--- src/rtl/uart_irq_ctrl.sv ---
// uart_irq_ctrl -- APB-programmable interrupt controller for the UART.
//
// Captures 1-cycle event pulses from UART sources into sticky STATUS bits,
// masks them with ENABLE, reports the lowest-index pending source in ID and
// drives a single registered irq line.
//
// Ports:
//   clk, rst          clock (rising edge), asynchronous active-high reset
//   psel, penable,    APB slave: zero wait states (pready tied 1), pslverr
//   pwrite, paddr,      on access to an unmapped address, prdata is 0
//   pwdata, prdata,     outside a read access phase
//   pready, pslverr
//   src_evt[NSRC]     event pulses, bit i = source i
//   irq               registered interrupt request
//
// Register map (byte address, paddr[1:0] ignored):
//   0x00 STATUS  RW1C   0x04 ENABLE RW   0x08 PENDING RO   0x0C ID RO
//   0x10 HOLDOFF RW (only when UART_IRQ_COALESCE_EN is defined)
//
// Build option: define UART_IRQ_COALESCE_EN to add the HOLDOFF register and
// the HOLD state, which keeps irq low for HOLDOFF cycles after it falls.
//
// state  | meaning
// IDLE   | irq low, waiting for an enabled pending source
// ASSERT | irq high while any enabled source is pending
// HOLD   | irq held low for the holdoff window (coalescing builds only)

module uart_irq_ctrl #(
   parameter int NSRC   = 8,
   parameter int HOLD_W = 16
) (
   input  logic            clk,
   input  logic            rst,
   input  logic            psel,
   input  logic            penable,
   input  logic            pwrite,
   input  logic [4:0]      paddr,
   input  logic [31:0]     pwdata,
   output logic [31:0]     prdata,
   output logic            pready,
   output logic            pslverr,
   input  logic [NSRC-1:0] src_evt,
   output logic            irq
);

   typedef enum logic [1:0] {
      IDLE   = 2'd0,
      ASSERT = 2'd1,
      HOLD   = 2'd2
   } state_t;

   localparam logic [2:0] A_STATUS  = 3'd0;
   localparam logic [2:0] A_ENABLE  = 3'd1;
   localparam logic [2:0] A_PENDING = 3'd2;
   localparam logic [2:0] A_ID      = 3'd3;
   localparam logic [2:0] A_HOLDOFF = 3'd4;

   logic [2:0]      addr;
   logic            access;
   logic            wr_en;
   logic            mapped;
   logic [NSRC-1:0] status;
   logic [NSRC-1:0] enable;
   logic [NSRC-1:0] pending;
   logic [NSRC-1:0] w1c;
   logic            pend;
   logic [4:0]      id;
   state_t          state;
   logic            unused;

`ifdef UART_IRQ_COALESCE_EN
   logic [HOLD_W-1:0] holdoff;
   logic [HOLD_W-1:0] cnt;
`endif

   assign addr    = paddr[4:2];
   assign access  = psel & penable;
   assign wr_en   = access & pwrite;
   assign pending = status & enable;
   assign pend    = |pending;
   assign pready  = 1'b1;
   assign w1c     = (wr_en && addr == A_STATUS) ? pwdata[NSRC-1:0] : '0;
   assign unused  = ^{paddr[1:0], pwdata};

   always_comb begin
      case (addr)
         A_STATUS, A_ENABLE, A_PENDING, A_ID: mapped = 1'b1;
`ifdef UART_IRQ_COALESCE_EN
         A_HOLDOFF: mapped = 1'b1;
`endif
         default: mapped = 1'b0;
      endcase
   end

   assign pslverr = access & ~mapped;

   // Descending scan so the lowest pending index is the one left in id.
   always_comb begin
      id = '0;
      for (int i = NSRC - 1; i >= 0; i--) begin
         if (pending[i]) id = 5'(i);
      end
   end

   always_comb begin
      prdata = '0;
      if (access && !pwrite) begin
         case (addr)
            A_STATUS:  prdata[NSRC-1:0] = status;
            A_ENABLE:  prdata[NSRC-1:0] = enable;
            A_PENDING: prdata[NSRC-1:0] = pending;
            A_ID: begin
               prdata[31]  = pend;
               prdata[4:0] = id;
            end
`ifdef UART_IRQ_COALESCE_EN
            A_HOLDOFF: prdata[HOLD_W-1:0] = holdoff;
`endif
            default: prdata = '0;
         endcase
      end
   end

   // A new event wins over a simultaneous W1C of the same bit.
   always_ff @(posedge clk or posedge rst) begin
      if (rst) begin
         status <= '0;
         enable <= '0;
      end else begin
         status <= (status & ~w1c) | src_evt;
         if (wr_en && addr == A_ENABLE) enable <= pwdata[NSRC-1:0];
      end
   end

`ifdef UART_IRQ_COALESCE_EN
   always_ff @(posedge clk or posedge rst) begin
      if (rst) begin
         holdoff <= '0;
      end else if (wr_en && addr == A_HOLDOFF) begin
         holdoff <= pwdata[HOLD_W-1:0];
      end
   end
`endif

   always_ff @(posedge clk or posedge rst) begin
      if (rst) begin
         state <= IDLE;
         irq   <= 1'b0;
`ifdef UART_IRQ_COALESCE_EN
         cnt   <= '0;
`endif
      end else begin
         case (state)
            IDLE: begin
               if (pend) begin
                  state <= ASSERT;
                  irq   <= 1'b1;
               end
            end
            ASSERT: begin
               if (!pend) begin
                  irq <= 1'b0;
`ifdef UART_IRQ_COALESCE_EN
                  if (holdoff != '0) begin
                     state <= HOLD;
                     cnt   <= holdoff;
                  end else begin
                     state <= IDLE;
                  end
`else
                  state <= IDLE;
`endif
               end
            end
`ifdef UART_IRQ_COALESCE_EN
            // The count is latched on entry, so HOLDOFF writes here only
            // affect the next window. Leaving as cnt steps down to 1 lets
            // the IDLE evaluation cycle be the last low cycle, so irq stays
            // low for exactly HOLDOFF cycles.
            HOLD: begin
               cnt <= cnt - HOLD_W'(1);
               if (cnt <= HOLD_W'(2)) state <= IDLE;
            end
`endif
            default: begin
               state <= IDLE;
               irq   <= 1'b0;
            end
         endcase
      end
   end

endmodule

--- config.mk ---
export PLATFORM = ihp-sg13g2
export DESIGN_NAME = uart_irq_ctrl
export DESIGN_NICKNAME = d
export VERILOG_FILES = /design/src/rtl/uart_irq_ctrl.sv
export SDC_FILE = /design/constraint.sdc
export NUM_CORES = 1
export LEC_CHECK = 0
export ABC_AREA = 1
export BUFFER_PORTS_ARGS = -buffer_cell sg13g2_buf_2
export CAP_MARGIN = 10
export CORE_MARGIN = 20
export CORE_UTILIZATION = 40
export CTS_BUF_LIST = sg13g2_buf_8
export CTS_CLUSTER_SIZE = 5
export DETAILED_ROUTE_END_ITERATION = 7
export PLACE_DENSITY = 0.75
export SETUP_SLACK_MARGIN = 0.2
export SYNTH_ARGS = -nofsm -noshare
export SYNTH_HDL_FRONTEND = slang
export SYNTH_SLANG_ARGS = --single-unit
--- constraint.sdc ---
create_clock -name clk -period 1.3 [get_ports clk]
set_clock_uncertainty 0.05 [all_clocks]
set_input_delay 0.13 -clock clk [delete_from_list [all_inputs] [get_ports clk]]
set_output_delay 0.13 -clock clk [all_outputs]
set_load 0.03 [all_outputs]
==> results.md <==
* Initial core utilization at 0.423
* Worst EP arrival at 0.91 ns
* Die ar. at 12400 sq um
* Later-pin clock latency in the skew report at between 0.1 and 0.15 ns
* Ys Warns at 1
* Tmin final at 1.09 ns
* CTS Hold Bufs at 0
* GR Metal3 Demand/Resource at 0.0800
* Top-count cell post-synth: nand2_1
* Largest area contributor in the netlist: dfrbpq_1
* Setup violations, final at 0
* Worst R2R Setup Slack at 0.53 ns
* Crit start category: flop
* Critical path class: flop to output port
* Outcome: finished, final reports clean
* Root Driver: buf_8
* FMAX at a little over 900 MHz
* Clk sink count at 17
* Rows at 18
* CTS tree: done
* PwrDens at 559 nW/um^2
* Core Footprint at 4830 sq um
* Worst R2R End: irq
* Hold Path End: status[2]
* Fin. Hold Viols at 0
* Tapcells at 0
* Area Overhead vs Synth at 32.1%
* CTS max path bufs at 2
* Post-Route WL at 4.73 mm
* Register bit total from synthesis at 17
* Initial antenna violation count at 0
* Lkg Pwr at 148 nW
* Hold path depth at 2
* Setup TNS at 0 ns
* GR Layer Usage Metal4 at 0
* Die Span X at 111 um
* Cells after DPL at 200
* Top-area cell type share of the netlist area at 0.408
* Residual DRC count at 0
* Worst VDD drop at 4750 uV
* Vias in the first global route at 1025
* Register area share after synthesis at 0.408
* Pin count of the biggest net entering global routing at 9
* Crit path required time at about 1.1 ns
* Share of layout cells above drive strength 1 at 0.367
* Rel. slew slack at 0.907
* Mapped Area at ~2000 sq um
* RSZ-0062 raised after global routing: true
* Max Cap Violations at 0
* Top post-synthesis cells by count: nand2_1 (36), buf_1 (25), inv_1 (24)
* Die Span Y at about 110 um
* H-Tree Depth at 2
* 1st-pass router iterations at 4
* FF-to-FF Start: enable[7]
* GP Congestion at 0.537
* Global route hottest layer: Metal2
* Inserted Clock Buffers at 5
* Least-Margin Pin Slew at 0.233 ns
* Remaining global-route overflow at 0
* IO buf count at 34
* Post-DR wirelength/cell at 21.7 um
* DR vias at 1079
* Post-Syn Area per Cell at between 10 and 15 sq um
* Top_reg_cell synth: dfrbpq_1
* Hold slack final at around 0.096 ns
* I/O Pins at 85
* Synth unique cells at 24
* Crit share post-route at 0.839
* Hpwl dp at roughly 3.6 mm
* Slew Limit Fails at 0
* Worst-path clk slew at about 0.03 ns
* Metal2 Use GR at 0.132
* Mapped Cells at 163
* Antenna-violating nets left at 0
* Antenna diode count at 0
* Max-fanout violation count at 0
* Crit. End Element: output port
* Cell Count, Final, Fillers Out at 218
* Worst hold path type: input pin to flop
* Global-route wire length before repair at 6.67 mm
* Total Routing Usage GR at 0.0512
* Area contributors post-synth: dfrbpq_1 (41%), nand2_1 (13%), buf_1 (8.9%)
* Worst reg2reg path depth at 5
* Pre-CTS WS at 0.147 ns
* CP max FO at 4
* Initial DRC count at 54
* Hold Crit Start: src_evt[2]
* Worst Slack Setup Final at 0.209 ns
* Nets@finish at about 270
* Post-DR vias/cell at 4.95
* Fillers at 282
[sequential cells by signal, summed over array words and instances, names as in the netlist]
signal,count
enable,8
status,8
irq,1
[metal layers]
metal | share of wire | wire length (um)
Metal2 | 0.54 | 2570
Metal3 | 0.43 | 2020
Metal4 | 0.025 | 117
Metal5 | 0.0032 | 15
[cells in the final DEF (no fill, tap or decap)]
cell      synthesis  routed
a21oi_1           5       2
nand2_2           2      17
a21o_1            1       1
dfrbpq_1         17       7
a21oi_2           0       3
nor3_2            1       2
nor2_2            2       3
and3_1            2       2
tielo             1      23
nor3_1            4       3
inv_2             1       5
buf_2             0      32
o21ai_1          17      17
or3_1             1       1
a221oi_1          7       7
nand2b_1          9       9
nor4_1            1       1
tiehi             1       1
buf_8             1       7
buf_1            25      17
nor2_1            2       1
buf_4             1       1
dfrbpq_2          0      10
inv_1            24      23
nand3_1           1       1
nand3b_1          1       1
nand2_1          36      21
[layout make-up]
class / count / area (sq um) / share of cell area
clock buffer: 5 / 118 / 0.0437
timing repair buffer: 52 / 475 / 0.176
tie: 24 / 174 / 0.0645
multi-input combinational: 92 / 920 / 0.341
inverter: 25 / 145 / 0.0538
clock inverter: 3 / 16.3 / 0.00605
sequential: 17 / 851 / 0.315
[where the power goes]
group / total (mW) / switching [mW] / internal [mW]
clock network: 0.439 / 0.149 / 0.290
logic: 0.290 / 0.184 / 0.105
registers: 0.780 / 0.0297 / 0.750
[worst max path at each step]
stage	startpoint	endpoint	cells past startpoint	slack, ns
6_report	enable[7]	prdata[0]	11	0.21
5_1_grt	enable[7]	prdata[0]	11	0.14
4_1_cts	status[7]	prdata[0]	11	0.16
3_5_place_dp	paddr[3]	prdata[7]	6	0.15
3_3_place_gp	paddr[3]	prdata[7]	6	0.14
2_1_floorplan	paddr[3]	prdata[3]	4	0.28
[critical path: stages (launching register included)]
cell      delay [ns]
dfrbpq_2        0.20
nand2_2         0.07
inv_2           0.03
nand2_2         0.04
nand2_2         0.03
nand2_2         0.04
nand2_2         0.03
nand2_2         0.05
nand2_2         0.04
nand2_2         0.05
a21oi_2         0.08
buf_8           0.10
[stage by stage]
step                cell area (sq um)   util  power (mW)
finish                           2700  0.559        1.51
global route                     2700  0.559        1.57
CTS                              2500  0.518        1.45
detailed placement               2350  0.486        1.01
global placement                 2350  0.486        1.00
floorplan                        2200      -       0.957
[cell families after synthesis]
family / share of synthesized area
compound gates: 0.154
buf+inv: 0.175
simple gates: 0.257
other cells: 0.00710
flops: 0.408
[repair_timing]
action                                 in CTS  in global routing
pin swaps                                   1                  4
setup buffers                               1                  9
endpoints found under the hold margin       0                  0
setup endpoints to repair                   6                  4
resized for setup                           5                 34
No activity file was read; power rests on OpenSTA's default activity.
